--- src/rtl/gesture_command_scheduler.sv ---
`default_nettype none
// ============================================================================
// Module   : gesture_command_scheduler
// Brief    : Qualifies classifier gestures, arbitrates them against the button
//            pad and releases frame-aligned, rate-limited decoder commands.
// Revision : 1.0 - initial release
// ============================================================================
module gesture_command_scheduler #(
    parameter int STABLE_COUNT   = 4,
    parameter int HOLDOFF_FRAMES = 2
) (
    input  logic       clk_in,
    input  logic       rst_n_in,
    input  logic       enable_in,
    input  logic       gest_valid_in,
    input  logic [3:0] gest_code_in,
    input  logic       btn_valid_in,
    input  logic [3:0] btn_code_in,
    input  logic       frame_start_in,
    output logic       cmd_valid_out,
    output logic [3:0] cmd_out,
    output logic       busy_out,
    output logic       source_out
);

    localparam int              c_SW          = $clog2(STABLE_COUNT + 1);
    localparam int              c_HW          = (HOLDOFF_FRAMES > 0) ? $clog2(HOLDOFF_FRAMES + 1) : 1;
    localparam logic [c_SW-1:0] c_STAB_MAX    = c_SW'(STABLE_COUNT);
    localparam logic [c_SW-1:0] c_STAB_ONE    = c_SW'(1);
    localparam logic [c_HW-1:0] c_HOLD_INIT   = c_HW'(HOLDOFF_FRAMES);
    localparam logic [c_HW-1:0] c_HOLD_ONE    = c_HW'(1);
    localparam logic [3:0]      c_CODE_FILTER = 4'd5;

    typedef enum logic [1:0] {
        S_IDLE       = 2'd0,
        S_WAIT_FRAME = 2'd1,
        S_ISSUE      = 2'd2,
        S_HOLDOFF    = 2'd3
    } state_t;

    state_t          r_state;
    logic [3:0]      r_cand_code;
    logic [c_SW-1:0] r_stab_cnt;
    logic [3:0]      r_btn_code_q;
    logic [3:0]      r_pend_code;
    logic [c_HW-1:0] r_hold_cnt;
    logic            r_fm_lock;

    logic w_cand_cmd;
    logic w_btn_cmd;
    logic w_gest_qual;
    logic w_gest_req;
    logic w_btn_req;
    logic w_fm_src;

    assign w_cand_cmd  = (r_cand_code >= 4'd1) && (r_cand_code <= 4'd5);
    assign w_btn_cmd   = (r_btn_code_q >= 4'd1) && (r_btn_code_q <= 4'd5);
    assign w_gest_qual = (r_stab_cnt == c_STAB_MAX) && w_cand_cmd;
    assign w_gest_req  = w_gest_qual && !(r_fm_lock && (r_cand_code == c_CODE_FILTER));
    assign w_btn_req   = w_btn_cmd && !(r_fm_lock && (r_btn_code_q == c_CODE_FILTER));
    // Filter source still asserted: keeps the one-shot lock armed until release.
    assign w_fm_src    = (w_gest_qual && (r_cand_code == c_CODE_FILTER)) ||
                         (r_btn_code_q == c_CODE_FILTER);

    // Qualifier and button register run regardless of FSM state or enable.
    always_ff @(posedge clk_in) begin
        if (!rst_n_in) begin
            r_cand_code  <= 4'd0;
            r_stab_cnt   <= '0;
            r_btn_code_q <= 4'd0;
        end else begin
            if (gest_valid_in) begin
                if (gest_code_in == r_cand_code) begin
                    if (r_stab_cnt != c_STAB_MAX) begin
                        r_stab_cnt <= r_stab_cnt + c_STAB_ONE;
                    end
                end else begin
                    r_cand_code <= gest_code_in;
                    r_stab_cnt  <= c_STAB_ONE;
                end
            end
            if (btn_valid_in) begin
                r_btn_code_q <= btn_code_in;
            end
        end
    end

    always_ff @(posedge clk_in) begin
        if (!rst_n_in) begin
            r_state       <= S_IDLE;
            r_pend_code   <= 4'd0;
            r_hold_cnt    <= '0;
            r_fm_lock     <= 1'b0;
            cmd_valid_out <= 1'b0;
            cmd_out       <= 4'd0;
            busy_out      <= 1'b0;
            source_out    <= 1'b0;
        end else begin
            cmd_valid_out <= 1'b0;

            if ((r_state == S_ISSUE) && (r_pend_code == c_CODE_FILTER)) begin
                r_fm_lock <= 1'b1;
            end else if (!w_fm_src) begin
                r_fm_lock <= 1'b0;
            end

            case (r_state)
                S_IDLE: begin
                    if (enable_in && (w_btn_req || w_gest_req)) begin
                        r_pend_code <= w_btn_req ? r_btn_code_q : r_cand_code;
                        source_out  <= w_btn_req;
                        busy_out    <= 1'b1;
                        r_state     <= S_WAIT_FRAME;
                    end
                end
                S_WAIT_FRAME: begin
                    if (!enable_in) begin
                        busy_out <= 1'b0;
                        r_state  <= S_IDLE;
                    end else if (frame_start_in) begin
                        cmd_valid_out <= 1'b1;
                        cmd_out       <= r_pend_code;
                        r_state       <= S_ISSUE;
                    end
                end
                S_ISSUE: begin
                    r_hold_cnt <= c_HOLD_INIT;
                    if (HOLDOFF_FRAMES == 0) begin
                        busy_out <= 1'b0;
                        r_state  <= S_IDLE;
                    end else begin
                        r_state  <= S_HOLDOFF;
                    end
                end
                S_HOLDOFF: begin
                    if (frame_start_in) begin
                        r_hold_cnt <= r_hold_cnt - c_HOLD_ONE;
                        if (r_hold_cnt <= c_HOLD_ONE) begin
                            busy_out <= 1'b0;
                            r_state  <= S_IDLE;
                        end
                    end
                end
                default: begin
                    busy_out <= 1'b0;
                    r_state  <= S_IDLE;
                end
            endcase
        end
    end

endmodule
`default_nettype wire

--- config.mk ---
export PLATFORM = asap7
export DESIGN_NAME = gesture_command_scheduler
export DESIGN_NICKNAME = d
export VERILOG_FILES = /design/src/rtl/gesture_command_scheduler.sv
export SDC_FILE = /design/constraint.sdc
export NUM_CORES = 1
export LEC_CHECK = 0
export BUFFER_PORTS_ARGS = -buffer_cell BUFx2_ASAP7_75t_R
export CORE_MARGIN = 0.5
export CORE_UTILIZATION = 62
export CORNER = BC
export CTS_CLUSTER_SIZE = 25
export DETAILED_ROUTE_END_ITERATION = 6
export PLACE_DENSITY_LB_ADDON = 0.2
export SLEW_MARGIN = 20
export SYNTH_ARGS = -nofsm -noshare
export SYNTH_HDL_FRONTEND = slang
export SYNTH_SLANG_ARGS = --single-unit
--- constraint.sdc ---
# times in ps, capacitances in fF
create_clock -name clk_in -period 280 [get_ports clk_in]
set_input_delay 14 -clock clk_in [delete_from_list [all_inputs] [get_ports clk_in]]
set_output_delay 14 -clock clk_in [all_outputs]
set_load 5 [all_outputs]
==> reports/qor.log, run 1 <==
qor: setup_path.critPathSlowestCell DFFHQNx1_ASAP7_75t_R
qor: timing.clock_skew 4.61 ps
qor: routing.route.final.wire_length 312 um
qor: clock_network.tritoncts_num_sinks 27
qor: timing.setup-tns-final 0 ps
qor: setup_path.critical_path_class reg2reg
qor: timing.tightest_slew 69.1 ps
qor: setup_path.worst_ep_arrival_time 215 ps
qor: floorplanning.chipHeight 6.83 um
qor: placement.place_congestion 0.486
qor: power.p_clk_frac 0.309
qor: setup_path.slowest_cell_delay_on_critical_path 60 ps
qor: setup_path.crit_path_end_kind flip-flop
qor: power.internal_power 260 uW
qor: timing.report.final.setup_viol 0
qor: hold_path.worst_hold_path_class in2reg
qor: job.maxCapViolCount 0
qor: global_routing.overflow 0
qor: placement.dpl_cells 217
qor: timing.slew_violations 0
qor: timing.final.min_clock_period 185 ps
qor: clock_network.clkTransAtPathRegs 34 ps
qor: yosys.synth_fp_nets 180
qor: power.share_seq_of_total_power 0.486
qor: clock_network.clkLatencyLatePin 39 ps
qor: clock_network.post_cts.repair.setup_buffers 0
qor: timing.achievable-frequency 5.40 GHz
qor: placement.hpwl 226 um
qor: floorplanning.die_w 6.83 um
qor: timing.max-slew-margin-rel 0.784
qor: floorplanning.top_level_ports 21
qor: setup_path.rr_startpoint r_btn_code_q[1]
qor: clock_network.cts-buffers-inserted 3
qor: yosys.yosys_register_bits 27
qor: global_routing.grt_pass1_vias 1383
qor: setup_path.critPathLaunchType flip-flop
qor: yosys.combined_area_of_all_synthesized_cells 21.1 sq um
qor: global_routing.pin_count_of_the_biggest_net_entering_global_routing 25
qor: power.max-vdd-ir-drop 9.89 mV
qor: floorplanning.core_area 32.8 sq um
qor: power.power.switching_fraction 0.268
qor: routing.detailedRoute.firstIterationViolations 38
qor: layout.nNetsFinal 204
qor: setup_path.setup.worst_path.start r_btn_code_q[1]
qor: yosys.avgSynthCellArea 0.127 sq um
qor: setup_path.max_fanout_on_critical_path 7
qor: routing.vias 1497
qor: routing.drt-vias-per-instance 6.48
qor: routing.post_detailed_route_drc_marker_count 0
qor: global_routing.first_pass_grt_wire_length 544 um
qor: yosys.yosysSeqAreaShare 0.374
qor: setup_path.crit_path_frequent_cell OA211x2_ASAP7_75t_R
qor: setup_path.critical_path.cell_chain OA21x2, OA211x2, AO21x2, NAND2x2, OA211x2
qor: floorplanning.dieArea 46.6 sq um
qor: clock_network.clock_h_tree_levels 1
qor: power.switching_power 95.2 uW
qor: layout.layout.cells.non_filler 231
qor: clock_network.cts_tree done
qor: routing.wirelength_m2 118 um
qor: clock_network.cts-root-buf BUFx2_ASAP7_75t_R
qor: floorplanning.row_count 21
qor: outcome.status complete, no violations
qor: timing.rsz0062_at_grt no
qor: placement.placement.io_buffers 20
qor: yosys.post_synth_inst_count 166
qor: timing.finalHoldViolCount 0
qor: setup_path.path_delay_family compound AO/OA/AOI/OAI gates
qor: power.combPwrFrac 0.205
qor: setup_path.timing.critical_path.required 310 ps
qor: layout.area_of_the_multi_input_gates 11.0 sq um
qor: global_routing.global_route.usage.total 0.0936
qor: clock_network.cts_max_path_buffers 2
qor: clock_network.post_cts.resized_instances 0
qor: routing.detail-route-antenna-nets 0
qor: power.p_per_area 14800 nW/um^2
qor: floorplanning.initial_utilization 0.643
qor: timing.period_share 0.661
qor: setup_path.critPathBufInv 0
qor: clock_network.cts.hold.buffers_added 10
qor: yosys.synth.yosys.warnings 1
qor: yosys.ys_types 27
qor: routing.m4WireLength 18 um
qor: layout.antenna_cells_inserted 0
qor: layout.syn_to_final_growth 14.1%
qor: power.p_leak 0.0148 uW
qor: routing.wl_per_cell 1.35 um
qor: layout.final_layout_size_suffix_gt1_frac 0.407
qor: hold_path.hp-start btn_code_in[0]
qor: timing.finalHoldWorstSlack 4.56 ps
qor: layout.nFillCells 174
qor: routing.m3RoutedLength 166 um
qor: routing.first_pass_iters 2
qor: layout.seq_area 7.87 sq um
cells in the mapped netlist (all sizes together):
| master | number | share of area |
|---|---|---|
| AO21 | 15 | 0.063 |
| NAND3 | 3 | 0.023 |
| AND3 | 7 | 0.029 |
| OA33 | 1 | 0.0069 |
| INV | 25 | 0.052 |
| AND4 | 1 | 0.0048 |
| AND5 | 1 | 0.014 |
| AND2 | 4 | 0.017 |
| OR5 | 2 | 0.011 |
| NOR2 | 2 | 0.0083 |
| AOI21 | 3 | 0.017 |
| OA211 | 19 | 0.11 |
| NAND2 | 19 | 0.082 |
| OR3 | 6 | 0.027 |
| OAI21 | 1 | 0.0055 |
| XNOR2 | 4 | 0.030 |
| OR4 | 3 | 0.015 |
| BUF | 11 | 0.052 |
| DFFHQN | 27 | 0.37 |
| OA21 | 9 | 0.044 |
| AOI211 | 2 | 0.017 |
| OR2 | 1 | 0.0042 |
cell families (layout without fill, tap and decap cells):
kind of cell / count (synthesis) / count (layout) / share of synthesized area
xor gates and xnor gates: 4 / 4 / 0.0304
and+or+nand+nor: 49 / 49 / 0.235
DFF: 27 / 27 / 0.374
AOI/OAI and AO/OA: 50 / 50 / 0.257
buffers and inverters: 36 / 59 / 0.104
tightest hold or removal path, stage by stage:
cell                 delay [ps]
BUFx2_ASAP7_75t_R            10
BUFx2_ASAP7_75t_R            12
OA211x2_ASAP7_75t_R          21
cell type report:
class | count | area share
Inverter | 25 | 0.0455
Sequential cell | 27 | 0.327
Multi-Input combinational cell | 103 | 0.458
Tap cell | 42 | 0.0509
Timing Repair Buffer | 30 | 0.0910
Clock buffer | 4 | 0.0273
worst paths after layout:
check | slack [ps] | endpoint | cells past startpoint
worst max-delay path | 95 | r_pend_code[1] | 5
worst min-delay path | 5 | r_btn_code_q[0] | 3
worst max register to register | 95 | r_pend_code[1] | 5
worst min register to register | 48 | busy_out | 2
per-layer routing:
layer / track usage / vias up / part of all wire
M1: - / 614 / -
M2: 0.199 / 803 / 0.38
M3: 0.206 / 67 / 0.53
M4: 0.0172 / 13 / 0.058
M5: 0.0320 / 0 / 0.026
M6: 0 / 0 / 0
M7: 0 / - / 0
cells in the final DEF, fill, tap and decap left out, drive strengths merged:
cell type and n:
OA21 9, AND4 1, INV 25, OR3 6, OAI21 1, NOR2 2
OR5 2, NAND3 3, OA33 1, OR2 1, AND2 4, AO21 15
BUF 34, AOI211 2, XNOR2 4, DFFHQN 27, AND3 7, AOI21 3
AND5 1, OA211 19, OR4 3, NAND2 19
through the flow:
stage | cell area (sq um) | setup slack [ps] | total power, uW | utilization
final | 24.0 | 95.0 | 355 | 0.734
after global routing | 24.0 | 90.1 | 364 | 0.734
after CTS | 24.0 | 95.8 | 356 | 0.734
after detailed placement | 22.7 | 96.8 | 247 | 0.692
after global placement | 22.7 | 101 | 246 | 0.692
after floorplan | 21.1 | 107 | 241 | -
power groups by stage:
| stage | sequential [uW] | combinational [uW] | clock [uW] |
|---|---|---|---|
| finish | 173 | 72.8 | 110 |
| global route | 174 | 75.7 | 115 |
| CTS | 173 | 72.7 | 110 |
| detailed placement | 178 | 69.5 | 0 |
| global placement | 178 | 68.5 | 0 |
| floorplan | 170 | 70.0 | 0 |
sequential cells by signal, indices dropped and copies added, names as in the netlist, 2 cells and up:
name and count:
r_stab_cnt 3, r_btn_code_q 4, r_hold_cnt 2, r_cand_code 4, r_pend_code 4, r_state 2
cmd_out 4
Note: power is estimated with default switching activity, not from simulation.
==> run 2, diff against run 1 <==
- CORE_UTILIZATION: 62 -> 52
- clock period: 280 -> 169 ps (I/O delays scaled with it)
==> run 2 against run 1 <==
- the flow now finishes with violations (setup timing)
- cell area rose by 6.9%
- sequential power rose by 62%
- fmax rose by 6.9%
- highest routed layer unchanged
- combinational power rose by 100%
- largest cell class unchanged
- wire length rose by 8.0%
==> reports/qor.log, run 2 (synthesis results as in run 1) <==
qor: placement.placement.io_buffers 20 [unchanged]
qor: setup_path.regToRegSetupSlack -4 ps [-99 ps]
qor: clock_network.cts-buffers-inserted 3 [unchanged]
qor: routing.wl_per_cell 1.32 um [-2.2%]
qor: timing.report.final.setup_viol 5 [+5]
qor: clock_network.clock_h_tree_levels 1 [unchanged]
qor: setup_path.max_fanout_on_critical_path 6 [-1]
qor: setup_path.worst_r2r_endpoint r_pend_code[2]
qor: floorplanning.core_area 39.2 sq um [+20%]
qor: setup_path.critPathSlowestCell DFFHQNx2_ASAP7_75t_R
qor: power.max-vdd-ir-drop 8.83 mV [-11%]
qor: timing.finalHoldWorstSlack 1.61 ps [-2.95 ps]
qor: timing.tightest_slew 68.6 ps [-0.478 ps]
qor: routing.drt-vias-per-instance 6.12 [-5.6%]
qor: floorplanning.initial_utilization 0.537 [-0.106]
qor: hold_path.holdPathStages 3 [unchanged]
qor: hold_path.hp-start gest_code_in[3]
qor: setup_path.critPathBufInv 0 [unchanged]
qor: outcome.status complete, but fails checks
qor: layout.nFillCells 210 [+21%]
qor: setup_path.critPathLaunchType flip-flop
qor: power.p_leak 0.0164 uW [+11%]
qor: setup_path.critical_path_class reg2reg
qor: timing.period_share 1.02 [+0.363]
qor: placement.place_congestion 0.518 [+6.5%]
qor: hold_path.hold_worst_path_end r_cand_code[3]
qor: global_routing.overflow 0 [unchanged]
qor: setup_path.worst_ep_arrival_time 202 ps [-13 ps]
qor: floorplanning.die_w 7.37 um [+7.8%]
qor: timing.finalHoldViolCount 0 [unchanged]
qor: layout.mostFrequentLayoutCells BUFx2_ASAP7_75t_R (38), INVx1_ASAP7_75t_R (25), DFFHQNx1_ASAP7_75t_R (23)
qor: routing.post_detailed_route_drc_marker_count 0 [unchanged]
qor: timing.final.min_clock_period 173 ps [-12.0 ps]
qor: clock_network.clkTransAtPathRegs 34 ps [about the same]
qor: hold_path.worst_hold_path_class in2reg
qor: routing.detail-route-antenna-nets 0 [unchanged]
qor: setup_path.rr_startpoint r_cand_code[1]
qor: routing.detailedRoute.firstIterationViolations 25 [-34%]
qor: timing.slew_violations 0 [unchanged]
qor: setup_path.critical_path.cell_chain NAND3x1, AND5x2, AO21x2, AO21x1, OA211x2
qor: setup_path.reg2regPathDepth 5 [unchanged]
qor: global_routing.pin_count_of_the_biggest_net_entering_global_routing 25 [unchanged]
qor: layout.mostFrequentLayoutCell BUFx2_ASAP7_75t_R
qor: routing.vias 1560 [+4.2%]
qor: timing.clock_skew 3.81 ps [-0.796 ps]
qor: floorplanning.dieArea 54.2 sq um [+16%]
qor: placement.hpwl 258 um [+14%]
qor: setup_path.crit_path_end_kind flip-flop
qor: timing.rsz0062_at_grt yes
qor: timing.achievable-frequency 5.78 GHz [+6.9%]
qor: routing.route.final.wire_length 337 um [+8.0%]
qor: setup_path.timing.critical_path.required 198 ps [-112 ps]
qor: floorplanning.chipHeight 7.37 um [+7.8%]
qor: setup_path.path_delay_family flip-flops
qor: clock_network.cts_max_path_buffers 2 [unchanged]
qor: clock_network.cts_tree done
qor: routing.first_pass_iters 2 [unchanged]
qor: outcome.failed_checks setup timing
qor: global_routing.grt_pass1_vias 1511 [+9.3%]
qor: clock_network.tritoncts_num_sinks 27 [unchanged]
qor: global_routing.global_route.usage.total 0.0859 [-0.00773]
qor: power.p_per_area 21900 nW/um^2 [+48%]
qor: global_routing.first_pass_grt_wire_length 579 um [+6.4%]
qor: timing.final_critical_path_setup_slack -4.06 ps [-99.0 ps]
qor: clock_network.cts-root-buf BUFx2_ASAP7_75t_R
qor: floorplanning.row_count 23 [+9.5%]
qor: layout.nNetsFinal 224 [+9.8%]
qor: clock_network.clkLatencyLatePin 38 ps [about the same]
qor: job.maxCapViolCount 0 [unchanged]
qor: layout.final_layout_size_suffix_gt1_frac 0.483 [+0.0758]
qor: placement.dp_worst_setup_slack -6.62 ps [-103 ps]
qor: setup_path.slowest_cell_delay_on_critical_path 56 ps [-3 ps]
qor: timing.max-slew-margin-rel 0.785 [+0.00149]
qor: floorplanning.top_level_ports 21 [unchanged]
qor: layout.antenna_cells_inserted 0 [unchanged]
qor: layout.syn_to_final_growth 21.9%
run 2: power breakdown:
group | leakage [uW] | internal (uW) | total [uW] | switching, uW
sequential | 0.00455 | 263 | 280 | 16.4
combinational | 0.0115 | 78.2 | 146 | 67.5
clock | 0.000359 | 64.8 | 138 | 73.1
run 2: what timing repair did:
| item | 4_1_cts | 5_1_grt |
|---|---|---|
| endpoints found under the hold margin | 10 | 2 |
| pin swaps | 4 | 6 |
| endpoints found under the setup margin | 7 | 9 |
| setup buffers | 1 | 0 |
| gates resized for setup | 2 | 1 |
| cloned | 0 | 0 |
| hold buffers | 13 | 2 |
run 2: how the worst max path moves through the flow:
stage               startpoint              to  slack (ps)  depth (start not counted)
2_1_floorplan  r_btn_code_q[0]  r_pend_code[1]          -2                          5
3_3_place_gp    r_cand_code[2]      r_state[0]          -4                          5
3_5_place_dp   r_btn_code_q[0]  r_pend_code[1]          -7                          5
4_1_cts        r_btn_code_q[0]  r_pend_code[1]          -5                          5
5_1_grt         r_cand_code[1]      r_state[0]          -8                          5
6_report        r_cand_code[1]  r_pend_code[2]          -4                          5
run 2: tightest hold or removal path, delay by kind of cell:
kind	cells	cell delay (ps)
AOI/OAI and AO/OA	1	21
buffers and inverters	2	24
run 2: metal layers:
layer | global-route usage | part of all wire | vias up | wire length [um]
M1 | - | - | 654 | -
M4 | 0.0187 | 0.056 | 20 | 19
M3 | 0.186 | 0.51 | 69 | 172
M7 | 0 | 0 | - | 0
M5 | 0.0328 | 0.039 | 0 | 13
M2 | 0.178 | 0.39 | 817 | 132
M6 | 0 | 0 | 0 | 0
run 2: area by class of cell:
| class | count | area [sq um] | area share |
|---|---|---|---|
| clock buffers | 4 | 0.452 | 0.0176 |
| well taps | 46 | 1.34 | 0.0522 |
| inverters | 25 | 1.09 | 0.0426 |
| repair buffers | 50 | 3.86 | 0.150 |
| multi-input cells | 103 | 11.0 | 0.428 |
| flip-flops and latches | 27 | 7.93 | 0.309 |
run 2: metrics by stage:
stage / instance area (sq um) / TNS, ps / std cells / utilization / power [uW]
floorplan: 21.1 / -8.02 / 166 / - / 399
global placement: 24.0 / -16.7 / 235 / 0.612 / 423
detailed placement: 24.0 / -29.8 / 235 / 0.612 / 425
CTS: 25.5 / -18.2 / 253 / 0.651 / 564
global route: 25.7 / -37.8 / 255 / 0.655 / 578
finish: 25.7 / -16.0 / 255 / 0.655 / 563
